**config.mk**
```make
export PLATFORM = ihp-sg13g2
export DESIGN_NAME = seq_finder
export DESIGN_NICKNAME = d
export VERILOG_FILES = /design/src/rtl/seq_finder.sv
export SDC_FILE = /design/constraint.sdc
export NUM_CORES = 1
export LEC_CHECK = 0
export BUFFER_PORTS_ARGS = -buffer_cell sg13g2_buf_2
export CORE_AREA = 20 20 99 102
export DETAILED_ROUTE_END_ITERATION = 6
export DIE_AREA = 0 0 119 122
export GPL_TIMING_DRIVEN = 0
export PLACE_DENSITY = 0.79
export SLEW_MARGIN = 25
export SYNTH_ARGS = -nofsm -noshare
export SYNTH_HDL_FRONTEND = slang
export SYNTH_SLANG_ARGS = --single-unit
```
**constraint.sdc**
```tcl
create_clock -name clk -period 1.6 [get_ports clk]
set_clock_uncertainty 0.05 [all_clocks]
set_input_delay 0.24 -clock clk [delete_from_list [all_inputs] [get_ports clk]]
set_output_delay 0.24 -clock clk [all_outputs]
set_load 0.01 [all_outputs]
```
**src/rtl/seq_finder.sv**
```systemverilog
// rtl/seq_finder.sv - serial pattern detector with configurable length, overlap and saturating match count
module seq_finder #(
  parameter  int MAX_LEN = 8,
  parameter  int CNT_W   = 8,
  localparam int LEN_W   = $clog2(MAX_LEN + 1)
) (
  input  logic               clk,
  input  logic               rst_n,
  input  logic               serial_in,
  input  logic               in_valid,
  input  logic               cfg_load,
  input  logic [MAX_LEN-1:0] pattern,
  input  logic [LEN_W-1:0]   pat_len,
  input  logic               overlap_en,
  input  logic               count_clr,
  output logic               sqce_found,
  output logic [CNT_W-1:0]   match_count,
  output logic               count_sat
);

  typedef enum logic [1:0] {IDLE, FILL, HUNT} state_t;

  state_t             state, state_nx;
  logic [MAX_LEN-1:0] hist, hist_nx;
  logic [MAX_LEN-1:0] cfg_pattern, cfg_pattern_nx;
  logic [MAX_LEN-1:0] len_mask;
  logic [LEN_W-1:0]   fill, fill_nx, fill_inc;
  logic [LEN_W-1:0]   cfg_len, cfg_len_nx, len_clamped;
  logic               cfg_overlap, cfg_overlap_nx;
  logic               match;
  logic [CNT_W-1:0]   count_nx;

  // Lengths beyond the history depth are treated as the full depth
  always_comb begin
    len_clamped = (pat_len > LEN_W'(MAX_LEN)) ? LEN_W'(MAX_LEN) : pat_len;
  end

  // Select the low cfg_len history bits that take part in the compare
  always_comb begin
    len_mask = '0;
    for (int i = 0; i < MAX_LEN; i++) begin
      len_mask[i] = (i < int'(cfg_len));
    end
  end

  // Fill count of fresh bits, saturating at the history depth
  always_comb begin
    fill_inc = (fill >= LEN_W'(MAX_LEN)) ? fill : fill + LEN_W'(1);
  end

  // Next-state: config load wins over data; match judged on the updated history
  always_comb begin
    state_nx       = state;
    hist_nx        = hist;
    fill_nx        = fill;
    cfg_pattern_nx = cfg_pattern;
    cfg_len_nx     = cfg_len;
    cfg_overlap_nx = cfg_overlap;
    match          = 1'b0;
    if (cfg_load) begin
      hist_nx        = '0;
      fill_nx        = '0;
      cfg_pattern_nx = pattern;
      cfg_len_nx     = len_clamped;
      cfg_overlap_nx = overlap_en;
      state_nx       = (len_clamped == '0) ? IDLE : FILL;
    end else if (in_valid) begin
      hist_nx = {hist[MAX_LEN-2:0], serial_in};
      fill_nx = fill_inc;
      if (state != IDLE) begin
        state_nx = (fill_inc >= cfg_len) ? HUNT : FILL;
        match    = (state_nx == HUNT) &&
                   ((hist_nx & len_mask) == (cfg_pattern & len_mask));
        if (match && !cfg_overlap) begin
          fill_nx  = '0;
          state_nx = FILL;
        end
      end
    end
  end

  // Match counter: clear wins over a simultaneous match, otherwise saturate
  always_comb begin
    count_nx = match_count;
    if (count_clr) begin
      count_nx = '0;
    end else if (match && !count_sat) begin
      count_nx = match_count + CNT_W'(1);
    end
  end

  assign count_sat = &match_count;

  // State, history, latched configuration and outputs
  always_ff @(posedge clk or negedge rst_n) begin
    if (!rst_n) begin
      state       <= IDLE;
      hist        <= '0;
      fill        <= '0;
      cfg_pattern <= '0;
      cfg_len     <= '0;
      cfg_overlap <= 1'b0;
      sqce_found  <= 1'b0;
      match_count <= '0;
    end else begin
      state       <= state_nx;
      hist        <= hist_nx;
      fill        <= fill_nx;
      cfg_pattern <= cfg_pattern_nx;
      cfg_len     <= cfg_len_nx;
      cfg_overlap <= cfg_overlap_nx;
      sqce_found  <= match;
      match_count <= count_nx;
    end
  end

endmodule

```
==> impl_metrics.csv, run 1 <==
group,metric,value,unit
floorplanning,num_tap_cells,0,
floorplanning,dieArea,14500,µm²
critical_path,critPathCaptureType,"flip-flop",
routing,via_count,1550,
clocking,clk_pin_slew,40,ps
clocking,ctsHtreeMaxLevel,3,
logic_synthesis,mappedNetlistArea,3430,µm²
critical_path,cp_cell_sequence,"and2_1, a21oi_2, nor3_1, a22oi_1, nor4_2, buf_1, nand3_1, mux2_1",
cells_and_area,area_delta_synth_final,16.4,%
cells_and_area,seq_area,1720,µm²
routing,drt_iter0_markers,81,
critical_path,cp-start-kind,"flip-flop",
logic_synthesis,synth_seq_area_share,0.501,
routing,dr.pass1.iters,4,
timing,max-slew-margin-rel,0.905,
timing,fin_setup_tns,0,ps
cells_and_area,layout_commonest_cell,"dfrbpq_1",
critical_path,critical-path-slowest-cell,"dfrbpq_1",
timing,maxSlewViolCount,0,
routing,wl_metal4,112,µm
critical_path,critPathRequiredTime,1650,ps
global_routing,grt_pass1_wl,10100,µm
global_routing,first_global_vias,1647,
cells_and_area,multi_input_area,1610,µm²
floorplanning,die_w,119,µm
routing,metal2_length,3280,µm
critical_path,critPathMaxFanout,7,
placed_design,gp_congestion,0.486,
timing,timing.fmax,0.666,GHz
cells_and_area,final_cell_mix,"dfrbpq_1 (33), buf_2 (30), buf_1 (22)",
job,cap_violations,0,
cells_and_area,nets,274,
timing,drv_fanout,0,
floorplanning,coreArea,5950,µm²
logic_synthesis,netlist_instances,199,
routing,routed_via_density,6.01,
worst_hold_path,hp-class,"in -> reg",
clocking,numCtsBuffers,9,
cells_and_area,antennaDiodeCount,0,
cells_and_area,fillers,305,
routing,drt.antenna.violating_nets,0,
global_routing,grt_max_degree,9,
timing,period_share,0.938,
clocking,cts_hold_buffers,0,
critical_path,crit_arrival,1550,ps
timing,hold_viol,0,
clocking,cts_tree,"built",
clocking,worstSkewPairLatency,220,ps
floorplanning,core.rowCount,20,
critical_path,critical_path_class,"reg -> reg",
timing,period_needed,1500,ps
cells_and_area,drive_above_1_share,0.202,
routing,wire_per_inst,23.6,µm
floorplanning,pin_count,29,
logic_synthesis,postSynthAreaPerCell,17.2,µm²
logic_synthesis,yosysUniqueCellTypes,29,
routing,wl_metal3,2680,µm
routing,drt_wl_total,6080,µm
logic_synthesis,yosysWarnings,1,
floorplanning,initial_core_util,0.576,
global_routing,track_usage,0.0631,
critical_path,slowest_delay,260,ps
pwr,p_leak,141,nW
pwr,p_per_area,469,nW/µm²
status,status,"finished clean",
timing,setup_viol,0,
pwr,p_total,1.87,mW
global_routing,grt_overflow_total,0,
timing,tightest_slew,237,ps
clocking,clock_sinks,35,
routing,drc,0,
pwr,peakVddDrop,8.48,mV
floorplanning,fp.dieH,122,µm
placed_design,dpl.hpwl,4570,µm
global_routing,antenna_found_initial,0,
clocking,clockBufferDepth,2,
logic_synthesis,syn_nets,218,
logic_synthesis,synth-main-ff-cell,"dfrbpq_1",
clocking,root_buffer,"buf_4",
logic_synthesis,yosys_register_bits,35,
placed_design,numPortBuffers,27,
cell type report:
type,count,area share
inverter,8,0.0109
buffer,8,0.0187
timing repair buffer,45,0.0955
clock inverter,5,0.00682
multi-input combinational,148,0.404
sequential,35,0.431
clock buffer,9,0.0328
stage by stage:
stage | std cells | setup slack, ps | hold WS [ps] | area, µm² | utilization
2_1_floorplan | 199 | 166 | 241 | 3430 | -
3_3_place_gp | 226 | -47.2 | 250 | 3670 | 0.617
3_5_place_dp | 238 | -142 | 251 | 3760 | 0.631
4_1_cts | 255 | 23.1 | 141 | 3940 | 0.663
5_1_grt | 258 | -16.5 | 135 | 3990 | 0.670
6_report | 258 | 99.4 | 149 | 3990 | 0.670
synth_stat cells (2+ instances only):
library cell	count	area, µm²
buf_1	7	50.8
or2_1	2	18.1
nand3b_1	3	38.1
dfrbpq_1	35	1710
a22oi_1	2	21.7
xnor2_1	7	102
nor4_2	3	65.3
nor2b_1	11	99.8
and2_1	5	45.4
a21oi_1	20	181
a221oi_1	3	43.5
nand3_1	6	54.4
o21ai_1	7	63.5
and4_1	2	29.0
nand4_1	2	21.8
a21o_1	4	50.8
nand2_1	13	94.3
mux2_1	13	236
nor2_1	15	109
inv_1	8	43.5
xor2_1	4	58.1
nor3_1	5	45.4
nor4_1	2	21.8
nand2b_1	15	136
layer usage:
metal | vias to the layer above | GRT usage | part of all wire
Metal5 | - | 0 | 0.0023
Metal3 | 24 | 0.0987 | 0.44
Metal4 | 3 | 0 | 0.018
Metal1 | 829 | - | -
Metal2 | 694 | 0.163 | 0.54
repair_timing:
action                     4_1_cts  5_1_grt
setup endpoints to repair        6        7
setup buffers                    3        3
pin swaps                        2        3
resized for setup                1        6
final timing paths:
path                       slack (ps)  depth (start not counted)                 from                    endpoint
min in group asynchronous         370                          2                rst_n        state[1]$_DFFE_PN0P_
max                               100                          8  fill[1]$_DFFE_PN0P_  match_count[2]$_DFFE_PN0P_
min                               150                          3           pat_len[0]      cfg_len[0]$_DFFE_PN0P_
max in group asynchronous         580                          4                rst_n  match_count[1]$_DFFE_PN0P_
min reg2reg                       260                          2  hist[3]$_DFFE_PN0P_         hist[4]$_DFFE_PN0P_
max reg2reg                       100                          8  fill[1]$_DFFE_PN0P_  match_count[2]$_DFFE_PN0P_
cells by family after synthesis:
family,after synthesis,synth area share
flops,35,0.501
mux,14,0.0747
buf+inv,16,0.0344
compound gates,37,0.110
xor+xnor,11,0.0466
simple gates,86,0.234
registers in the layout (all words and copies together) (netlist names):
register,cells
cfg_overlap,1
hist,7
match_count,8
cfg_pattern,8
fill,4
state,2
sqce_found,1
cfg_len,4
critical path: cells and delay by family (launching register included):
kind / cells / cell delay [ps]
buffers and inverters: 1 / 120
flip-flops: 1 / 260
AO/OA/AOI/OAI: 2 / 210
multiplexers: 1 / 150
AND/OR/NAND/NOR: 4 / 590
report_power, final:
group	internal (mW)	total (mW)	switching (mW)
logic	0.0950	0.192	0.0965
clock network	0.215	0.420	0.205
registers	1.23	1.26	0.0286
(Power assumes the default switching activity.)
==> run 2: changes to the inputs <==
--- a/config.mk
+++ b/config.mk
@@ -6,11 +6,11 @@
 export NUM_CORES = 1
 export LEC_CHECK = 0
 export BUFFER_PORTS_ARGS = -buffer_cell sg13g2_buf_2
-export CORE_AREA = 20 20 99 102
+export CORE_AREA = 20 20 103 106
 export DETAILED_ROUTE_END_ITERATION = 6
-export DIE_AREA = 0 0 119 122
+export DIE_AREA = 0 0 123 126
 export GPL_TIMING_DRIVEN = 0
-export PLACE_DENSITY = 0.79
+export PLACE_DENSITY = 0.76
 export SLEW_MARGIN = 25
 export SYNTH_ARGS = -nofsm -noshare
 export SYNTH_HDL_FRONTEND = slang
==> constraint.sdc (replaced) <==
create_clock -name clk -period 1.3 [get_ports clk]
set_clock_uncertainty 0.05 [all_clocks]
set_input_delay 0.195 -clock clk [delete_from_list [all_inputs] [get_ports clk]]
set_output_delay 0.195 -clock clk [all_outputs]
set_load 0.01 [all_outputs]
==> impl_metrics.csv, run 2 (synthesis results as in run 1) <==
group,metric,value,unit
floorplanning,initial_core_util,0.499,
timing,hold_viol,0,
floorplanning,dieArea,15500,µm²
global_routing,antenna_found_initial,0,
floorplanning,die_w,123,µm
global_routing,grt_overflow_total,0,
critical_path,critPathMaxFanout,5,
timing,max-slew-margin-rel,0.909,
cells_and_area,multi_input_area,1670,µm²
critical_path,r2r_end,"match_count[3]$_DFFE_PN0P_",
cells_and_area,antennaDiodeCount,0,
pwr,p_per_area,551,nW/µm²
cells_and_area,finish.instance_area,4310,µm²
critical_path,rrSetupSlack,-80,ps
pwr,p_total,2.37,mW
clocking,clock_sinks,35,
critical_path,cp-start-kind,"flip-flop",
placed_design,gp_congestion,0.490,
critical_path,critical_path_class,"reg -> reg",
critical_path,r2r_start,"hist[1]$_DFFE_PN0P_",
critical_path,cpMostUsedCell,"nor4_2",
global_routing,grt_pass1_wl,9910,µm
floorplanning,core.rowCount,22,
placed_design,numPortBuffers,27,
cells_and_area,seq_area,1740,µm²
timing,timing.fmax,0.725,GHz
floorplanning,pin_count,29,
floorplanning,num_tap_cells,0,
cells_and_area,layout_commonest_cell,"buf_1",
clocking,root_buffer,"buf_4",
clocking,cts_tree,"built",
clocking,clockBufferDepth,2,
timing,tightest_slew,228,ps
routing,drc,0,
critical_path,critPathRequiredTime,1360,ps
clocking,worstSkewPairLatency,230,ps
routing,drt.antenna.violating_nets,0,
global_routing,track_usage,0.0586,
status,failed_checks,"negative setup slack",
timing,maxSlewViolCount,0,
routing,routed_via_density,5.85,
cells_and_area,fillers,356,
cells_and_area,final_cell_mix,"buf_1 (43), buf_2 (31), dfrbpq_1 (19)",
timing,rsz0062_at_grt,"true",
routing,via_count,1655,
cells_and_area,reg_top3,"cfg_pattern (8), match_count (8), hist (7)",
timing,period_needed,1380,ps
critical_path,cp_cell_sequence,"xnor2_1, a21oi_2, nor4_2, o21ai_1, nor4_2, buf_2, nand4_1, mux2_1",
pwr,p_leak,185,nW
floorplanning,coreArea,6870,µm²
global_routing,first_global_vias,1603,
clocking,numCtsBuffers,9,
status,status,"finished, violations left",
timing,setup_viol,9,
placed_design,dpl_cell_area,3780,µm²
cells_and_area,nets,297,
cells_and_area,area_delta_synth_final,25.7,%
critical_path,critical-path-slowest-cell,"dfrbpq_1",
critical_path,reg2reg_depth,8,
timing,drv_fanout,0,
clocking,cts_hold_buffers,0,
pwr,peakVddDrop,4.07,mV
floorplanning,fp.dieH,126,µm
worst_hold_path,hp-class,"in -> async",
critical_path,critPathCaptureType,"flip-flop",
job,cap_violations,0,
clocking,ctsHtreeMaxLevel,3,
global_routing,grt_max_degree,9,
routing,drt_iter0_markers,54,
cells_and_area,drive_above_1_share,0.297,
timing,period_share,1.06,
critical_path,slowest_delay,210,ps
routing,dr.pass1.iters,4,
clocking,clk_pin_slew,40,ps
critical_path,crit_arrival,1440,ps
timing,worst_slack,-80.0,ps
routing,wire_per_inst,23.1,µm
routing,drt_wl_total,6530,µm
placed_design,dpl.hpwl,4550,µm
[run 2: cell count changes in the layout (fill, tap and decap cells not counted), moves of 4 or more]
cell | previous run | this run
dfrbpq_2 | 2 | 16
dfrbpq_1 | 33 | 19
nor2_2 | 1 | 5
nor2_1 | 15 | 11
buf_1 | 22 | 43
[run 2: metal layers]
layer   vias up  track usage  routed length, µm
Metal1      877            -                  -
Metal4        0     0.000620                338
Metal3       53       0.0815               2510
Metal2      725        0.164               3680
Metal5        -            0                  0
[run 2: final cells by class]
cell class	count	area share
clock buffers	11	0.0337
clock inverters	5	0.00632
inverters	8	0.0101
repair buffers	69	0.144
flip-flops and latches	35	0.405
plain buffers	7	0.0118
multi-input cells	148	0.389
[run 2: worst max-delay path: cells and delay by family (launching register included)]
kind	cells	cell delay [ps]
DFF	1	210
buffers and inverters	1	140
AOI/OAI and AO/OA	2	160
xor gates and xnor gates	1	120
muxes	1	160
and+or+nand+nor	3	420
[run 2: timing repair]
item,CTS,global route
endpoints found under the setup margin,15,15
pin swaps,14,24
resized for setup,23,12
setup buffers,20,11
[run 2: worst max-delay path by stage]
stage	endpoint	slack, ps	depth (start not counted)	startpoint
after floorplan	match_count[3]$_DFFE_PN0P_	-50	7	cfg_len[2]$_DFFE_PN0P_
after global placement	match_count[3]$_DFFE_PN0P_	-310	8	serial_in
after detailed placement	match_count[3]$_DFFE_PN0P_	-420	9	fill[2]$_DFFE_PN0P_
after CTS	match_count[3]$_DFFE_PN0P_	-80	8	cfg_pattern[0]$_DFFE_PN0P_
after global routing	match_count[3]$_DFFE_PN0P_	-180	8	cfg_pattern[0]$_DFFE_PN0P_
final	match_count[3]$_DFFE_PN0P_	-80	8	hist[1]$_DFFE_PN0P_
[run 2: metrics by stage]
step / TNS (ps) / worst slack, ps / instances / hold slack [ps] / utilization
after floorplan: -71.6 / -51.2 / 199 / 241 / -
after detailed placement: -2840 / -418 / 238 / 255 / 0.550
after global placement: -1600 / -310 / 226 / 249 / 0.538
final: -410 / -80.0 / 283 / 97.6 / 0.627
after CTS: -325 / -76.3 / 273 / 90.1 / 0.609
after global routing: -1370 / -184 / 283 / 83.1 / 0.627
[run 2: power breakdown]
group | internal (mW) | switching (mW) | total [mW]
Combinational | 0.136 | 0.137 | 0.273
Sequential | 1.52 | 0.0331 | 1.55
Clock | 0.282 | 0.265 | 0.547
==> run 3: changes to the inputs <==
--- a/config.mk
+++ b/config.mk
@@ -10,7 +10,7 @@
 export DETAILED_ROUTE_END_ITERATION = 6
 export DIE_AREA = 0 0 123 126
 export GPL_TIMING_DRIVEN = 0
-export PLACE_DENSITY = 0.76
+export PLACE_DENSITY = 0.85
 export SLEW_MARGIN = 25
 export SYNTH_ARGS = -nofsm -noshare
 export SYNTH_HDL_FRONTEND = slang
==> impl_metrics.csv, run 3 (synthesis results as in run 1) <==
group,metric,value,unit
floorplanning,die_w,123,µm
cells_and_area,fillers,326,
routing,drc,0,
clocking,numCtsBuffers,9,
critical_path,critical-path-slowest-cell,"dfrbpq_2",
global_routing,first_global_vias,1655,
critical_path,critPathCaptureType,"flip-flop",
timing,drv_fanout,0,
global_routing,grt_overflow_total,0,
placed_design,gp_congestion,0.486,
floorplanning,coreArea,6870,µm²
worst_hold_path,hold_depth,3,
worst_hold_path,hp-start,"serial_in",
floorplanning,core.rowCount,22,
cells_and_area,area_delta_synth_final,27.9,%
pwr,peakVddDrop,3.70,mV
timing,tightest_slew,232,ps
pwr,p_leak,186,nW
status,status,"finished, violations left",
global_routing,track_usage,0.0609,
clocking,cts_hold_buffers,0,
global_routing,grtUsagemetal4,0,
timing,fin_setup_tns,-1020,ps
critical_path,rrSetupSlack,-130,ps
global_routing,grtUsagemetal3,0.0797,
routing,drt.antenna.violating_nets,0,
pwr,p_int,1.94,mW
placed_design,numPortBuffers,27,
critical_path,crit_arrival,1480,ps
global_routing,antenna_found_initial,0,
routing,wire_per_inst,23.6,µm
cells_and_area,reg_top3,"cfg_pattern (8), match_count (8), hist (7)",
timing,setup_viol,14,
timing,hold_viol,0,
clocking,root_buffer,"buf_4",
clocking,clockBufferDepth,2,
clocking,cts_tree,"built",
timing,maxSlewViolCount,0,
critical_path,slowest_delay,200,ps
timing,worst_slack,-131,ps
placed_design,dpl.hpwl,4610,µm
routing,dr.pass1.iters,4,
critical_path,cp_cell_sequence,"xor2_1, a21oi_1, a21o_1, o21ai_1, buf_1, buf_2, nor3_2, a21oi_2, and4_1",
cells_and_area,drive_above_1_share,0.291,
timing,period_needed,1430,ps
global_routing,grt_max_degree,9,
critical_path,r2r_start,"hist[3]$_DFFE_PN0P_",
cells_and_area,stdcell_count,296,
floorplanning,fp.dieH,126,µm
pwr,seqPwrFrac,0.651,
critical_path,critPathMaxFanout,3,
clocking,clk_pin_slew,40,ps
pwr,clkPwrFrac,0.228,
global_routing,grt_pass1_wl,10400,µm
clocking,worstSkewPairLatency,220,ps
pwr,switching_share,0.185,
cells_and_area,nets,310,
critical_path,r2r_end,"fill[0]$_DFFE_PN0P_",
critical_path,reg2reg_depth,9,
timing,timing.fmax,0.699,GHz
pwr,power_frac_comb,0.121,
clocking,clock_sinks,35,
routing,routed_via_density,6.08,
routing,drt_iter0_markers,122,
placed_design,pre_cts_slack,-418,ps
critical_path,critPathRequiredTime,1350,ps
clocking,ctsHtreeMaxLevel,3,
global_routing,globalRoute.busiestLayer,"Metal2",
cells_and_area,layout_commonest_cell,"buf_1",
timing,rsz0062_at_grt,"true",
cells_and_area,final_cell_mix,"buf_1 (57), buf_2 (32), dfrbpq_1 (19)",
global_routing,metal2_usage,0.178,
floorplanning,dieArea,15500,µm²
pwr,p_total,2.39,mW
timing,max-slew-margin-rel,0.907,
cells_and_area,antennaDiodeCount,0,
critical_path,cp-start-kind,"flip-flop",
timing,period_share,1.10,
critical_path,critical_path_class,"reg -> reg",
routing,via_count,1799,
floorplanning,num_tap_cells,0,
job,cap_violations,0,
timing,whs,107,ps
placed_design,placed_cells,239,
pwr,power.switching,442,µW
cells_and_area,seq_area,1740,µm²
cells_and_area,multi_input_area,1690,µm²
status,failed_checks,"negative setup slack",
worst_hold_path,hold_end,"hist[0]$_DFFE_PN0P_",
routing,drt_wl_total,6980,µm
floorplanning,initial_core_util,0.499,
pwr,p_per_area,545,nW/µm²
worst_hold_path,hp-class,"in -> reg",
floorplanning,pin_count,29,
run 3: cell count changes in the layout (fill, tap and decap cells not counted), sizes merged:
cell	previous run	this run
buf	87	100
run 3: worst max path at each step:
stage	from	slack (ps)	endpoint
global route	cfg_pattern[0]$_DFFE_PN0P_	-240	match_count[3]$_DFFE_PN0P_
detailed placement	fill[2]$_DFFE_PN0P_	-420	match_count[3]$_DFFE_PN0P_
global placement	serial_in	-310	match_count[3]$_DFFE_PN0P_
floorplan	cfg_len[2]$_DFFE_PN0P_	-50	match_count[3]$_DFFE_PN0P_
finish	hist[3]$_DFFE_PN0P_	-130	fill[0]$_DFFE_PN0P_
CTS	cfg_len[2]$_DFFE_PN0P_	-80	match_count[3]$_DFFE_PN0P_
run 3: layout make-up:
type | instances | share of cell area
Buffer | 7 | 0.0116
Clock buffer | 11 | 0.0331
Clock inverter | 5 | 0.00621
Inverter | 8 | 0.00994
Multi-Input combinational cell | 148 | 0.385
Sequential cell | 35 | 0.398
Timing Repair Buffer | 82 | 0.157
run 3: per-layer routing:
metal,vias up,wire length (µm)
Metal1,898,-
Metal2,817,3900
Metal3,84,2560
Metal4,0,517
Metal5,-,0
run 3: what timing repair did:
action / CTS / global route
gates resized for setup: 27 / 10
setup endpoints to repair: 16 / 15
setup buffers: 24 / 18
pin swaps: 13 / 20
run 3: metrics by stage:
step	utilization	cell area (µm²)
finish	0.638	4380
global route	0.638	4380
CTS	0.613	4210
detailed placement	0.551	3780
global placement	0.538	3690
floorplan	-	3450
run 3: power by group through the flow:
stage | sequential (mW) | clock [mW] | combinational (mW)
5_1_grt | 1.56 | 0.599 | 0.313
4_1_cts | 1.55 | 0.555 | 0.263
6_report | 1.55 | 0.544 | 0.288
3_5_place_dp | 1.56 | 0 | 0.223
3_3_place_gp | 1.56 | 0 | 0.209
2_1_floorplan | 1.55 | 0 | 0.153
run 3: critical path: cells and delay by family, from the launching register on:
kind | cells | cell delay [ps]
AND/OR/NAND/NOR | 2 | 200
AO/OA/AOI/OAI | 4 | 520
buffers and inverters | 2 | 200
XOR/XNOR | 1 | 140
flip-flops | 1 | 200
